<file path="src/rtl/mem_arb_pkg.sv">
// Shared definitions for the two-port LPDDR2 controller arbiter.
package mem_arb_pkg;

  typedef enum logic [1:0] {
    IDLE  = 2'd0,
    ISSUE = 2'd1,
    BUSY  = 2'd2,
    DONE  = 2'd3
  } arb_state_t;

  // Port indices: fetch path is port 0, load/store path is port 1.
  localparam logic PORT_IFETCH = 1'b0;
  localparam logic PORT_DATA   = 1'b1;

  // Read data returned when the controller never answers.
  localparam logic [31:0] TIMEOUT_FILL = 32'hDEADBEEF;

endpackage

</file>
<file path="src/rtl/rr_arbiter2.sv">
// Two-way round-robin pick: a lone request wins, a tie goes to the port
// that was not granted last.
module rr_arbiter2
  import mem_arb_pkg::*;
(
  input  logic [1:0] i_req,
  input  logic       i_last_grant,
  output logic       o_valid,
  output logic       o_grant
);

  // Combinational pick of the winning port index.
  always_comb begin
    o_valid = |i_req;
    o_grant = PORT_IFETCH;
    if (&i_req)
      o_grant = ~i_last_grant;
    else if (i_req[PORT_DATA])
      o_grant = PORT_DATA;
  end

endmodule

</file>
<file path="src/rtl/mem_port_arbiter.sv">
// Shares the LPDDR2 controller port between instruction fetch (port 0) and
// data load/store (port 1). One transaction in flight; all outputs registered.
module mem_port_arbiter
  import mem_arb_pkg::*;
#(
  parameter int ADDR_W  = 27,
  parameter int DATA_W  = 32,
  parameter int TIMEOUT = 1024
) (
  input  logic              clk,
  input  logic              rst,
  input  logic              p0_req,
  input  logic              p0_we,
  input  logic [ADDR_W-1:0] p0_addr,
  input  logic [DATA_W-1:0] p0_wdata,
  output logic [DATA_W-1:0] p0_rdata,
  output logic              p0_ack,
  input  logic              p1_req,
  input  logic              p1_we,
  input  logic [ADDR_W-1:0] p1_addr,
  input  logic [DATA_W-1:0] p1_wdata,
  output logic [DATA_W-1:0] p1_rdata,
  output logic              p1_ack,
  output logic [ADDR_W-1:0] address,
  output logic [DATA_W-1:0] write_data,
  input  logic [DATA_W-1:0] read_data,
  output logic              read_req,
  output logic              write_req,
  input  logic              waiting,
  output logic              busy,
  output logic              err
);

  // Counter only needs to reach TIMEOUT-1; TIMEOUT = 0 lets it wrap unused.
  localparam int CNT_W = (TIMEOUT > 1) ? $clog2(TIMEOUT) : 1;
  localparam logic [CNT_W-1:0] CNT_LAST = CNT_W'((TIMEOUT > 0) ? TIMEOUT - 1 : 0);

  arb_state_t       r_state;
  logic             r_last_grant;
  logic             r_gnt;
  logic             r_we;
  logic [CNT_W-1:0] r_cnt;

  logic              w_gnt_vld;
  logic              w_gnt;
  logic              w_we;
  logic [ADDR_W-1:0] w_addr;
  logic [DATA_W-1:0] w_wdata;
  logic              w_timeout;
  logic              w_finish;
  logic [DATA_W-1:0] w_rval;

  rr_arbiter2 u_rr (
    .i_req        ({p1_req, p0_req}),
    .i_last_grant (r_last_grant),
    .o_valid      (w_gnt_vld),
    .o_grant      (w_gnt)
  );

  assign w_we    = (w_gnt == PORT_DATA) ? p1_we    : p0_we;
  assign w_addr  = (w_gnt == PORT_DATA) ? p1_addr  : p0_addr;
  assign w_wdata = (w_gnt == PORT_DATA) ? p1_wdata : p0_wdata;

  // A falling waiting always wins over a timeout landing in the same cycle.
  assign w_timeout = (TIMEOUT != 0) && (r_cnt == CNT_LAST);
  assign w_finish  = waiting ? w_timeout : 1'b1;
  assign w_rval    = waiting ? DATA_W'(TIMEOUT_FILL) : read_data;

  // Transaction sequencer: grant, strobe, wait for the controller, ack.
  always_ff @(posedge clk or negedge rst) begin
    if (!rst) begin
      r_state      <= IDLE;
      r_last_grant <= PORT_DATA;
      r_gnt        <= PORT_IFETCH;
      r_we         <= 1'b0;
      r_cnt        <= '0;
      address      <= '0;
      write_data   <= '0;
      read_req     <= 1'b0;
      write_req    <= 1'b0;
      p0_rdata     <= '0;
      p1_rdata     <= '0;
      p0_ack       <= 1'b0;
      p1_ack       <= 1'b0;
      busy         <= 1'b0;
      err          <= 1'b0;
    end else begin
      read_req  <= 1'b0;
      write_req <= 1'b0;
      p0_ack    <= 1'b0;
      p1_ack    <= 1'b0;
      case (r_state)
        IDLE: begin
          // A still-busy controller (e.g. reset mid-op) must drain first.
          if (w_gnt_vld && !waiting) begin
            r_gnt        <= w_gnt;
            r_last_grant <= w_gnt;
            r_we         <= w_we;
            address      <= w_addr;
            write_data   <= w_wdata;
            read_req     <= ~w_we;
            write_req    <= w_we;
            busy         <= 1'b1;
            r_state      <= ISSUE;
          end
        end
        ISSUE: begin
          r_cnt   <= '0;
          r_state <= BUSY;
        end
        BUSY: begin
          r_cnt <= r_cnt + 1'b1;
          if (w_finish) begin
            if (waiting) err <= 1'b1;
            if (r_gnt == PORT_DATA) begin
              p1_ack <= 1'b1;
              if (!r_we) p1_rdata <= w_rval;
            end else begin
              p0_ack <= 1'b1;
              if (!r_we) p0_rdata <= w_rval;
            end
            r_state <= DONE;
          end
        end
        DONE: begin
          busy    <= 1'b0;
          r_state <= IDLE;
        end
        default: r_state <= IDLE;
      endcase
    end
  end

endmodule

</file>
<file path="config.mk">
export PLATFORM = asap7
export DESIGN_NAME = mem_port_arbiter
export DESIGN_NICKNAME = d
export VERILOG_FILES = /design/src/rtl/mem_arb_pkg.sv /design/src/rtl/rr_arbiter2.sv /design/src/rtl/mem_port_arbiter.sv
export SDC_FILE = /design/constraint.sdc
export NUM_CORES = 1
export LEC_CHECK = 0
export BUFFER_PORTS_ARGS = -buffer_cell BUFx3_ASAP7_75t_R
export CORE_UTILIZATION = 30
export CORNER = TC
export CTS_CLUSTER_DIAMETER = 8
export DETAILED_ROUTE_END_ITERATION = 7
export HOLD_SLACK_MARGIN = 2.0
export RECOVER_POWER = 100
export SETUP_SLACK_MARGIN = 15.0
export SLEW_MARGIN = 20
export SYNTH_ARGS = -nofsm -noshare
export SYNTH_HDL_FRONTEND = slang
export SYNTH_SLANG_ARGS = --single-unit
export TNS_END_PERCENT = 50
</file>
<file path="constraint.sdc">
# times in ps, capacitances in fF
create_clock -name clk -period 250 [get_ports clk]
set_input_delay 50 -clock clk [delete_from_list [all_inputs] [get_ports clk]]
set_output_delay 50 -clock clk [all_outputs]
set_load 2 [all_outputs]
</file>
# Word-level counts from Yosys, hierarchy flattened
# Cells that the tools add are included.
# classes
add_sub_neg,1
eq_ne,6
n_mux,23
bitwise_logic,4
reduce_logical,13
# ops
op,n
two-way mux 32 bit,2
two-way mux 27 bit,1
case mux 10 bit (2 select lines),1
two-way mux 1 bit,15
"adder 10 x 1 -> 10 bit, second input constant",1
"equality test 10 bit, second input constant",1
case mux 2 bit (4 select lines),1
AND reduction 2 bit,4
AND reduction 4 bit,2
"equality test 2 bit, second input constant",2
two-way mux 2 bit,2
"inequality test 2 bit, second input constant",2
inverter 1 bit,4
nonzero test 2 bit,2
AND reduction 3 bit,1
"equality test 2 x 1 -> 1 bit, second input constant",1
zero test 2 bit,1
case mux 1 bit (2 select lines),1
OR reduction 2 bit,1
logical AND 1 bit,1
zero test 1 bit,1
# totals
ff_bits,144
in_bits,157
out_inout_bits,129
word_cells,62

# Depth between registers and ports, before layout
# Gate-level depths: netlist of run 1.
# depth
depth_word,6
ltp_mapped,7
mapped_depth_nobuf,4

# By module
# Synthesis of run 1 repeated with hierarchy kept, for this count alone.
# unflattened
cells_unflattened,820
area_unflattened_um2,112.937
# modules_own_cells
mod,instances,cells_per_inst,area_per_inst_um2,seq_area_each_um2
mem_port_arbiter,1,817,112.674,54.588
rr_arbiter2,1,3,0.262,0.000

# Worst setup path after synthesis of run 1
# No wires, ideal clock.
# synth_timing
kind,reg2reg
start,register r_cnt[0]
end,register p0_rdata[21]
setup_time_ps,20.8
arrival_time_ps,262.6
required_ps,229.2
setup_slack_ps,-33.4
stages_incl_launch_ff,7
n_path_buf,2
synth_period_minus_slack_ps,283.4
path_cell_list,DFFASRHQNx1 > OR3x1 > NOR2x1 > AND3x1 > BUFx3 > BUFx4f > OA222x2
# synth_via
elab_chain_len,3
# synth_rtl
item,line_no,source
from (decl),mem_port_arbiter.sv:42,logic [CNT_W-1:0] r_cnt;
from (signal assigned),mem_port_arbiter.sv:112,r_cnt <= r_cnt + 1'b1;
equality test 10 bit,mem_port_arbiter.sv:65,assign w_timeout = (TIMEOUT != 0) && (r_cnt == CNT_LAST);
two-way mux 1 bit,mem_port_arbiter.sv:66,assign w_finish = waiting ? w_timeout : 1'b1;
AND reduction 4 bit (no line),-,
to (signal assigned),mem_port_arbiter.sv:120,if (!r_we) p0_rdata <= w_rval;
to (decl),mem_port_arbiter.sv:16,"output logic [DATA_W-1:0] p0_rdata,"
# Every way passes these cells.
# A chain may end at the register's enable or synchronous reset.

# Worst setup path after layout of run 1
# layout_timing
start,register r_cnt[7]
end,register p0_rdata[20]
# Same word-level chain as after synthesis.

==> results of run 1 <==
-- state kept, by name, summed over array words and instances, names as in the netlist, 2 cells and up --
signal / flops
write_data: 32
r_cnt: 10
r_state: 2
p1_rdata: 32
p0_rdata: 32
address: 27
-- routing by layer --
metal  routed length [um]  up-vias
M4                    513      131
M1                      -     3899
M7                      0        -
M5                    115        2
M6                      0        0
M2                   1280     5732
M3                   1489      842
-- cell families (layout without fill, tap and decap cells) --
logic type / count (synthesis) / in the layout / synth area share, %
XOR/XNOR: 1 / 1 / 0.1379
flip-flops: 144 / 144 / 46.95
AND/OR/NAND/NOR: 205 / 206 / 15.66
buffers and inverters: 216 / 662 / 10.13
AO/OA/AOI/OAI: 271 / 271 / 27.08
other: 1 / 144 / 0.03762
-- Yosys cell counts (7+ instances only) --
cell,number
DFFASRHQNx1,144
INVx1,143
NAND2x1,117
AO21x1,78
BUFx2,65
OA211x2,62
OA21x2,61
OA222x2,48
OR3x1,29
NOR2x1,17
AND2x2,16
AO32x1,10
AND3x1,9
AO221x1,8
OR4x1,7
-- cell type report --
class / instances / share of cell area, %
Sequential cell: 144 / 31.66
Multi-Input combinational cell: 478 / 29.17
Timing Repair Buffer: 487 / 26.55
Inverter: 144 / 3.788
Tie cell: 144 / 3.653
Tap cell: 144 / 2.435
Clock buffer: 23 / 2.359
Clock inverter: 8 / 0.3889
-- worst max-delay path by stage --
stage / start / end
floorplan: r_cnt[4] / p0_rdata[21]
global placement: r_cnt[0] / p0_rdata[22]
detailed placement: r_cnt[0] / p0_rdata[4]
CTS: r_cnt[7] / p0_rdata[4]
global route: r_cnt[7] / p0_rdata[20]
finish: r_cnt[7] / p0_rdata[20]
-- what timing repair did --
action,in CTS,in global routing
hold buffers,60,2
pin swaps,10,9
cloned,11,2
setup endpoints to repair,253,258
setup buffers,33,35
endpoints found under the hold margin,85,2
gates resized for setup,52,17
-- power by group through the flow --
stage	clock network [uW]	registers, uW	logic (uW)
after detailed placement	0	1170	1690
after CTS	626	1160	1860
after floorplan	0	1140	1100
after global placement	0	1170	1680
final	616	1160	1920
after global routing	647	1170	2010
-- worst min-delay path, stage by stage --
cell and delay (ps):
BUFx3 14, AO21x1 21, OA21x2 23
-- per-stage QoR --
stage          hold slack [ps]  worst slack (ps)  util [%]
2_1_floorplan            23.33            -31.96         -
3_3_place_gp             56.88            -15.87     40.03
3_5_place_dp             57.17            -18.58     40.03
4_1_cts                  2.754            -6.806     44.25
5_1_grt                  2.200            -13.68     45.13
6_report                 7.561            -7.716     45.13
==> reports/metrics.cfg, run 1 <==
[place]
dpl_cell_area_um2=153.0
placed_cells=1398
gp_congestion=0.5667
numPortBuffers=285
detailed_place_hpwl_mm=2.383

[clocking]
clock_sinks=144
insertion_delay_ps=87
tritoncts=done
cts-root-buf=BUFx4
htree_levels=4
clkTransAtPathRegs_ps=16
clock_path_buffers=2
numCtsBuffers=17

[worst_setup_path]
r2r_cells=5
r2r_start=r_cnt[7]
timing.rr.end=p0_rdata[20]
critPathRequiredTime_ps=328
critical_path_arrival_ps=336
path_delay_family=simple AND/OR/NAND/NOR gates
slowest_delay_ps=61
path_cells=OR4x1 -> BUFx3 -> OR4x2 -> AND2x4 -> AO221x1
critPathMaxFanout=8
worstPathBufferInverterCount=1
critPathLaunchType=flip-flop
worstSetupPathType=flip-flop to flip-flop
rrSetupSlack_ps=-8
end_kind=flip-flop
cp_slowest_cell=DFFASRHQNx1
path_depth=5

[sta]
tightestPinTransition_ps=119.6
min_period_ps=257.7
period_share_pct=103.1
setup_slack_ps=-7.716
hold_viol=0
slew_headroom_pct=62.61
rsz0062_at_grt=true
drv_slew=0
finClkSkew_ps=6.006
finalSetupViolations=62
max_freq_mhz=3880
fin_tns_setup_ps=-183.2

[global_routing]
m3_usage_pct=15.18
overflow=0
track_usage_pct=8.601
grt_pass1_vias=9552
m4_usage_pct=4.872
use_m2_pct=20.14
top_usage_layer=M2
grt_max_degree=62
grt_pass1_wl_mm=5.205

[outcome]
violations=negative setup slack
status=finished with violations

[flow_run]
cap_violations=0

[logic_synthesis]
ys_ff_latch=144
synth_area_um2=116.3
ys.warnings.count=1
synth_top_area_share_pct=46.95
synth_cell_type_count=27
yosys-top-cells-area=DFFASRHQNx1, NAND2x1, OA222x2
async_flop_share_pct=100.0
syn_inst=838
synth_seq_area_share_pct=46.95
post-synth-top-area-cell=DFFASRHQNx1
synthFlopType=DFFASRHQNx1
avgSynthCellArea_um2=0.1387

[pwr]
power_density_nw_per_um2=21420
p_switching_uw=1326
leakage_uw=0.1525
p_seq_share_pct=31.3
switching_share_pct=35.89
comb_power_share_pct=52.0
clkPwrFrac_pct=16.7
peakVddDrop_uv=6046
internal-power_uw=2368
finalPower_uw=3694

[floorplanning]
die_y_um=21.69
die_w_um=21.69
start_util_pct=30.43
io_pins=286
die_area_um2=470.2
rows=72
core-area_um2=382.1

[finish]
fin_cells=1572
postLayoutCellArea_um2=172.4
regArea_um2=54.59
layout_commonest_cell=BUFx3
antenna_cells=0
syn_to_final_growth_pct=48.32
multi_input_area_um2=50.30
layout_common_cells=BUFx3, DFFASRHQNx1, TIEHIx1
layout.nets=1573
fillers=1872
drive_gt1_share_pct=51.19

[route]
drtIter0Drc=277
routed_via_density=6.747
drc=0
wire_per_inst_um=2.162
dr.pass1.iters=4
drt_wl_total_mm=3.398
num_vias=10610
ant_nets=0

[hold_path]
min-delay-start=p0_wdata[7]
worstHoldPathType=primary input to flip-flop
hold_depth=3
worstHoldEndpoint=write_data[7]

Note: power is estimated with default switching activity, not from simulation.
==> run 2, diff against run 1 <==
--- a/config.mk
+++ b/config.mk
@@ -11,10 +11,13 @@
 export CTS_CLUSTER_DIAMETER = 8
 export DETAILED_ROUTE_END_ITERATION = 7
 export HOLD_SLACK_MARGIN = 2.0
+export MAX_ROUTING_LAYER = M5
 export RECOVER_POWER = 100
 export SETUP_SLACK_MARGIN = 15.0
 export SLEW_MARGIN = 20
 export SYNTH_ARGS = -nofsm -noshare
 export SYNTH_HDL_FRONTEND = slang
+export SYNTH_HIERARCHICAL = 1
+export SYNTH_MINIMUM_KEEP_SIZE = 0
 export SYNTH_SLANG_ARGS = --single-unit
 export TNS_END_PERCENT = 50
==> run 2 against run 1 <==
- the run still ends with negative setup slack unresolved
- sequential power about the same
- maximum frequency increased by 0.80%
- via count increased by 1.1%
- combinational power decreased by 3%
- hold slack improved by 6.0 ps
- area after synthesis decreased by 2.9%
- critical endpoint unchanged
==> reports/metrics.cfg, run 2 <==
[outcome]
status=finished with violations
violations=negative setup slack

[route]
drt_wl_total_mm=3.459
dr_wl_m3_mm=1.588
routed_via_density=6.399
wl_m2_mm=1.276
drtIter0Drc=195
m4_wirelength_um=493
drc=0
num_vias=10720
ant_nets=0
dr.pass1.iters=4
wire_per_inst_um=2.065

[place]
detailed_place_hpwl_mm=2.298
placed_cells=1387
numPortBuffers=285
gp_congestion=0.6171

[clocking]
numCtsBuffers=17
htree_levels=4
cts-root-buf=BUFx4
clock_sinks=144
tritoncts=done
clkTransAtPathRegs_ps=15
clock_path_buffers=2
insertion_delay_ps=86

[finish]
top_regs=p0_rdata: 32 flops, p1_rdata: 32 flops, write_data: 32 flops
antenna_cells=0
fin_cells=1675
layout.nets=1677
drive_gt1_share_pct=52.32
layout_commonest_cell=BUFx3
syn_to_final_growth_pct=58.96
layout_common_cells=BUFx3, INVx1, DFFASRHQNx1, TIEHIx1, BUFx2
final_core_util_pct=48.44

[logic_synthesis]
synth_xor_area_share_pct=0.1420
synth_comb_area_leader=compound AO/OA/AOI/OAI gates
post-synth-top-area-cell=DFFASRHQNx1
ys.warnings.count=33
synth_compound_gate_area_share_pct=24.36
yosys-top-cells-area=DFFASRHQNx1, NAND2x1, INVx1
synth_seq_area_share_pct=48.33
avgSynthCellArea_um2=0.1377
async_flop_share_pct=100.0
synth_simple_gate_area_share_pct=15.12
synth_area_um2=112.9
syn_inst=820
synth.most_common_cell=INVx1
synth_top_area_share_pct=48.33
synth_adder_area_share_pct=0
ys_ff_latch=144
synthFlopType=DFFASRHQNx1
synthTopCellsByCount=INVx1, DFFASRHQNx1, NAND2x1, OA211x2, AOI21x1
synth_cell_type_count=26

[sta]
finClkSkew_ps=5.242
max_freq_mhz=3911
tightestPinTransition_ps=179.7
drv_slew=0
finalSetupViolations=31
period_share_pct=102.3
min_period_ps=255.7
rsz0062_at_grt=true
setup_slack_ps=-5.681
slew_headroom_pct=43.83
hold_viol=0

[global_routing]
overflow=0
grt_pass1_vias=9753
track_usage_pct=11.28
grt_max_degree=67
grt_pass1_wl_mm=5.089

[floorplanning]
core-area_um2=370.6
start_util_pct=30.47
io_pins=286
die_w_um=21.40
die_area_um2=458.0
rows=71
die_y_um=21.40

[worst_setup_path]
critPathLaunchType=flip-flop
timing.rr.end=p0_rdata[20]
critPathRequiredTime_ps=328
critPathMaxFanout=16
worstSetupPathType=flip-flop to flip-flop
startpoint=r_cnt[4]
setup.worst_path.end=p0_rdata[20]
r2r_start=r_cnt[4]
rrSetupSlack_ps=-6
end_kind=flip-flop
critical_path_arrival_ps=333
r2r_cells=5

[flow_run]
cap_violations=0

[hold_path]
worstHoldPathType=primary input to flip-flop

[pwr]
peakVddDrop_uv=6185
leakage_uw=0.1611
power_density_nw_per_um2=20570

==> run 2: cell count changes in the layout (fill, tap and decap cells not counted), sizes merged, moves of 4 or more <==
cell / previous run / this run
BUF: 510 / 621
AOI21: 0 / 61
AO21: 78 / 24
INV: 152 / 215
OA21: 61 / 1
OAI21: 4 / 0
==> run 2: worst min-delay path by stage <==
| stage | from | to | cells after the start |
|---|---|---|---|
| final | p1_we | read_req | 4 |
| after global routing | p1_we | read_req | 4 |
| after CTS | rst | r_cnt[7] | 3 |
| after detailed placement | write_data[12] | write_data[12] | 1 |
| after global placement | write_data[11] | write_data[11] | 1 |
| after floorplan | rst | r_last_grant | 0 |
==> run 2: cell type report <==
type | count | area, um2
tap | 142 | 4.141
tie | 144 | 6.299
clock buffer | 26 | 4.724
inverter | 209 | 9.433
clock inverter | 6 | 0.5249
sequential | 144 | 54.59
timing repair buffer | 595 | 53.79
fill | 1818 | 191.1
multi-input combinational | 409 | 46.03
==> run 2: repair_timing <==
| action | 4_1_cts | 5_1_grt |
|---|---|---|
| pin swaps | 12 | 47 |
| gates resized for setup | 22 | 58 |
| hold endpoints to repair | 101 | 0 |
| hold buffers | 130 | 0 |
| gates cloned | 1 | 8 |
| setup buffers | 58 | 59 |
| endpoints found under the setup margin | 260 | 264 |
==> run 2: logic make-up after synthesis <==
kind of cell              count (synthesis)
DFF                                     144
AOI/OAI and AO/OA                       216
and+or+nand+nor                         192
other                                     1
xor gates and xnor gates                  1
buffers and inverters                   266
==> run 2: per-stage QoR <==
stage               TNS (ps)  hold slack (ps)  setup WS, ps  area (um2)  power, uW
global route          -639.9            11.35        -11.74       179.5       3824
global placement      -300.9            57.82        -13.63       150.3       2690
CTS                   -66.88            6.933        -3.768       170.8       3519
detailed placement    -471.1            57.89        -14.98       150.3       2698
finish                -76.25            13.60        -5.681       179.5       3693
floorplan             -126.4            23.33        -12.78       120.1       2093
==> run 2: report_power, final <==
part / internal [uW] / switching (uW)
sequential: 974 / 184
clock: 392 / 276
combinational: 1000 / 862
total: 2370 / 1320
==> run 2: layer usage <==
layer	track usage, %	part of all wire [%]	up-vias
M1	-	-	3975
M2	19.92	37	5789
M3	15.84	46	810
M4	4.795	14	144
M5	2.222	2.9	0
M6	-	0	0
M7	-	0	-
==> run 2: critical path: stages (launching register included) <==
cell and delay (ps):
DFFASRHQNx1 63, OR5x1 58, BUFx3 24, OR3x1 35, AND2x4 31, AO221x1 35
==> run 3, diff against run 2 <==
--- a/config.mk
+++ b/config.mk
@@ -5,6 +5,7 @@
 export SDC_FILE = /design/constraint.sdc
 export NUM_CORES = 1
 export LEC_CHECK = 0
+export ABC_AREA = 1
 export BUFFER_PORTS_ARGS = -buffer_cell BUFx3_ASAP7_75t_R
 export CORE_UTILIZATION = 30
 export CORNER = TC
==> constraint.sdc (replaced) <==
# times in ps, capacitances in fF
create_clock -name clk -period 298 [get_ports clk]
set_input_delay 59.6 -clock clk [delete_from_list [all_inputs] [get_ports clk]]
set_output_delay 59.6 -clock clk [all_outputs]
set_load 2 [all_outputs]
==> run 3 against run 2 <==
- critical endpoint is now p1_rdata[8]
- cell area fell by 14%
- the run now ends clean
- via count is 19% lower
- largest power group unchanged
- highest routed layer unchanged
- total power is 14% lower
- setup slack better by 22 ps
- sequential power is 5% lower
- clock skew increased by 1.2 ps
==> reports/metrics.cfg, run 3 <==
[logic_synthesis]
yosys-top-cells-area=DFFASRHQNx1, NOR2x1, AO21x1
syn_inst=871
synth_seq_area_share_pct=46.72
ys.warnings.count=33
avgSynthCellArea_um2=0.1341
synth_comb_area_leader=simple AND/OR/NAND/NOR gates
async_flop_share_pct=100.0
synth_simple_gate_area_share_pct=25.96
synth_area_um2=116.8
synth_cell_type_count=28
ys_ff_latch=144
synthFlopType=DFFASRHQNx1
post-synth-top-area-cell=DFFASRHQNx1
synth_adder_area_share_pct=0
synth_top_area_share_pct=46.72
synthTopCellsByCount=NOR2x1, DFFASRHQNx1, INVx1, AO21x1
synth.most_common_cell=NOR2x1
synth_compound_gate_area_share_pct=17.55
synth_xor_area_share_pct=0.1373

[floorplanning]
core-area_um2=382.1
die_area_um2=472.4
rows=72
io_pins=286
start_util_pct=30.57
die_y_um=21.73
die_w_um=21.73

[place]
placed_cells=1423
gp_congestion=0.6177
detailed_place_hpwl_mm=2.265
dp_slack_ps=14.56
numPortBuffers=285

[route]
drtIter0Drc=109
wl_m2_mm=1.233
ant_nets=0
drc=0
dr_wl_m3_mm=1.222
wire_per_inst_um=2.018
routed_via_density=5.960
drt_wl_total_mm=2.942
num_vias=8689
m4_wirelength_um=404
dr.pass1.iters=4

[finish]
fillers=2011
final_core_util_pct=40.50
fin_cells=1458
layout_common_cells=NOR2x1, BUFx3, DFFASRHQNx1, TIEHIx1, BUFx2
layout.nets=1459
drive_gt1_share_pct=37.37
layout_commonest_cell=NOR2x1
syn_to_final_growth_pct=32.45
top_regs=p0_rdata: 32 flops, p1_rdata: 32 flops, write_data: 32 flops
antenna_cells=0

[clocking]
numCtsBuffers=17
cts-root-buf=BUFx4
htree_levels=4
clock_sinks=144
insertion_delay_ps=86
clkTransAtPathRegs_ps=16
clock_path_buffers=2
tritoncts=done

[worst_setup_path]
r2r_start=r_cnt[0]
critPathMaxFanout=24
critPathLaunchType=flip-flop
startpoint=r_cnt[0]
critPathRequiredTime_ps=364
end_kind=flip-flop
critical_path_arrival_ps=348
worstSetupPathType=flip-flop to flip-flop

[sta]
finClkSkew_ps=6.418
setup_slack_ps=15.97
min_period_ps=282.0
finalSetupViolations=0
max_freq_mhz=3546
tightestPinTransition_ps=222.0
period_share_pct=94.64
hold_viol=0
fin_tns_setup_ps=0
slew_headroom_pct=30.63
drv_slew=0
hold_slack_ps=9.311
rsz0062_at_grt=true

[flow_run]
cap_violations=0

[hold_path]
min-delay-start=p0_addr[21]
worstHoldPathType=primary input to flip-flop

[global_routing]
track_usage_pct=10.03
overflow=0
grt_pass1_vias=8324
grt_max_degree=61
grt_pass1_wl_mm=4.579

[pwr]
leakage_uw=0.1093
peakVddDrop_uv=4934
power_density_nw_per_um2=20540

[outcome]
status=finished, final reports clean

[run 3: logic make-up (layout without fill, tap and decap cells)]
group | Yosys count | in the layout
AND/OR/NAND/NOR | 321 | 321
other | 1 | 144
flip-flops | 144 | 144
XOR/XNOR | 1 | 1
buffers and inverters | 196 | 496
AO/OA/AOI/OAI | 208 | 208
[run 3: layout make-up]
cell class / instances / area, um2 / area share, %
Clock inverter: 7 / 0.5540 / 0.3581
Tie cell: 144 / 6.299 / 4.070
Tap cell: 144 / 4.199 / 2.714
Inverter: 147 / 6.576 / 4.249
Multi-Input combinational cell: 530 / 51.28 / 33.14
Timing Repair Buffer: 318 / 26.64 / 17.21
Clock buffer: 24 / 4.607 / 2.977
Sequential cell: 144 / 54.59 / 35.28
[run 3: critical path, stage by stage (launching register included)]
cell and delay (ps):
DFFASRHQNx1 70, NOR2x1 35, NAND3x1 23, OAI21x1 27
NAND3x2 26, BUFx12f 32, NOR2x1 25, NOR2x2 11
[run 3: per-layer routing]
layer | part of all wire [%] | global-route usage (%) | vias to the layer above
M2 | 42 | 18.42 | 4631
M5 | 2.8 | 2.107 | 0
M6 | 0 | - | 0
M4 | 14 | 4.978 | 100
M3 | 42 | 12.89 | 598
M1 | - | - | 3360
M7 | 0 | - | -
[run 3: metrics by stage]
| stage | cell area [um2] | total power (uW) |
|---|---|---|
| finish | 154.7 | 3179 |
| global route | 154.7 | 3317 |
| CTS | 156.6 | 3319 |
| detailed placement | 151.2 | 2760 |
| global placement | 151.2 | 2749 |
| floorplan | 123.1 | 2200 |
[run 3: path summary, 6_finish.rpt]
| kind | to | slack, ps | cells past startpoint |
|---|---|---|---|
| setup reg to reg | p1_rdata[8] | 16 | 7 |
| hold reg to reg | err | 69 | 2 |
| setup / recovery | p1_rdata[8] | 16 | 7 |
| hold / removal | address[21] | 9 | 3 |
| max in group asynchronous | p1_rdata[16] | 122 | 3 |
| min in group asynchronous | p1_rdata[2] | 31 | 2 |
[run 3: what timing repair did]
action                                  CTS  global route
pin swaps                                 1             0
hold endpoints to repair                 38             0
resized for setup                         1             9
cloned                                    0             0
setup buffers                             1             1
endpoints found under the setup margin   15            35
hold buffers                              2             0
[run 3: where the power goes]
group | internal [uW] | total (uW) | switching, uW
combinational | 667 | 1530 | 862
sequential | 948 | 1100 | 148
clock | 325 | 553 | 228
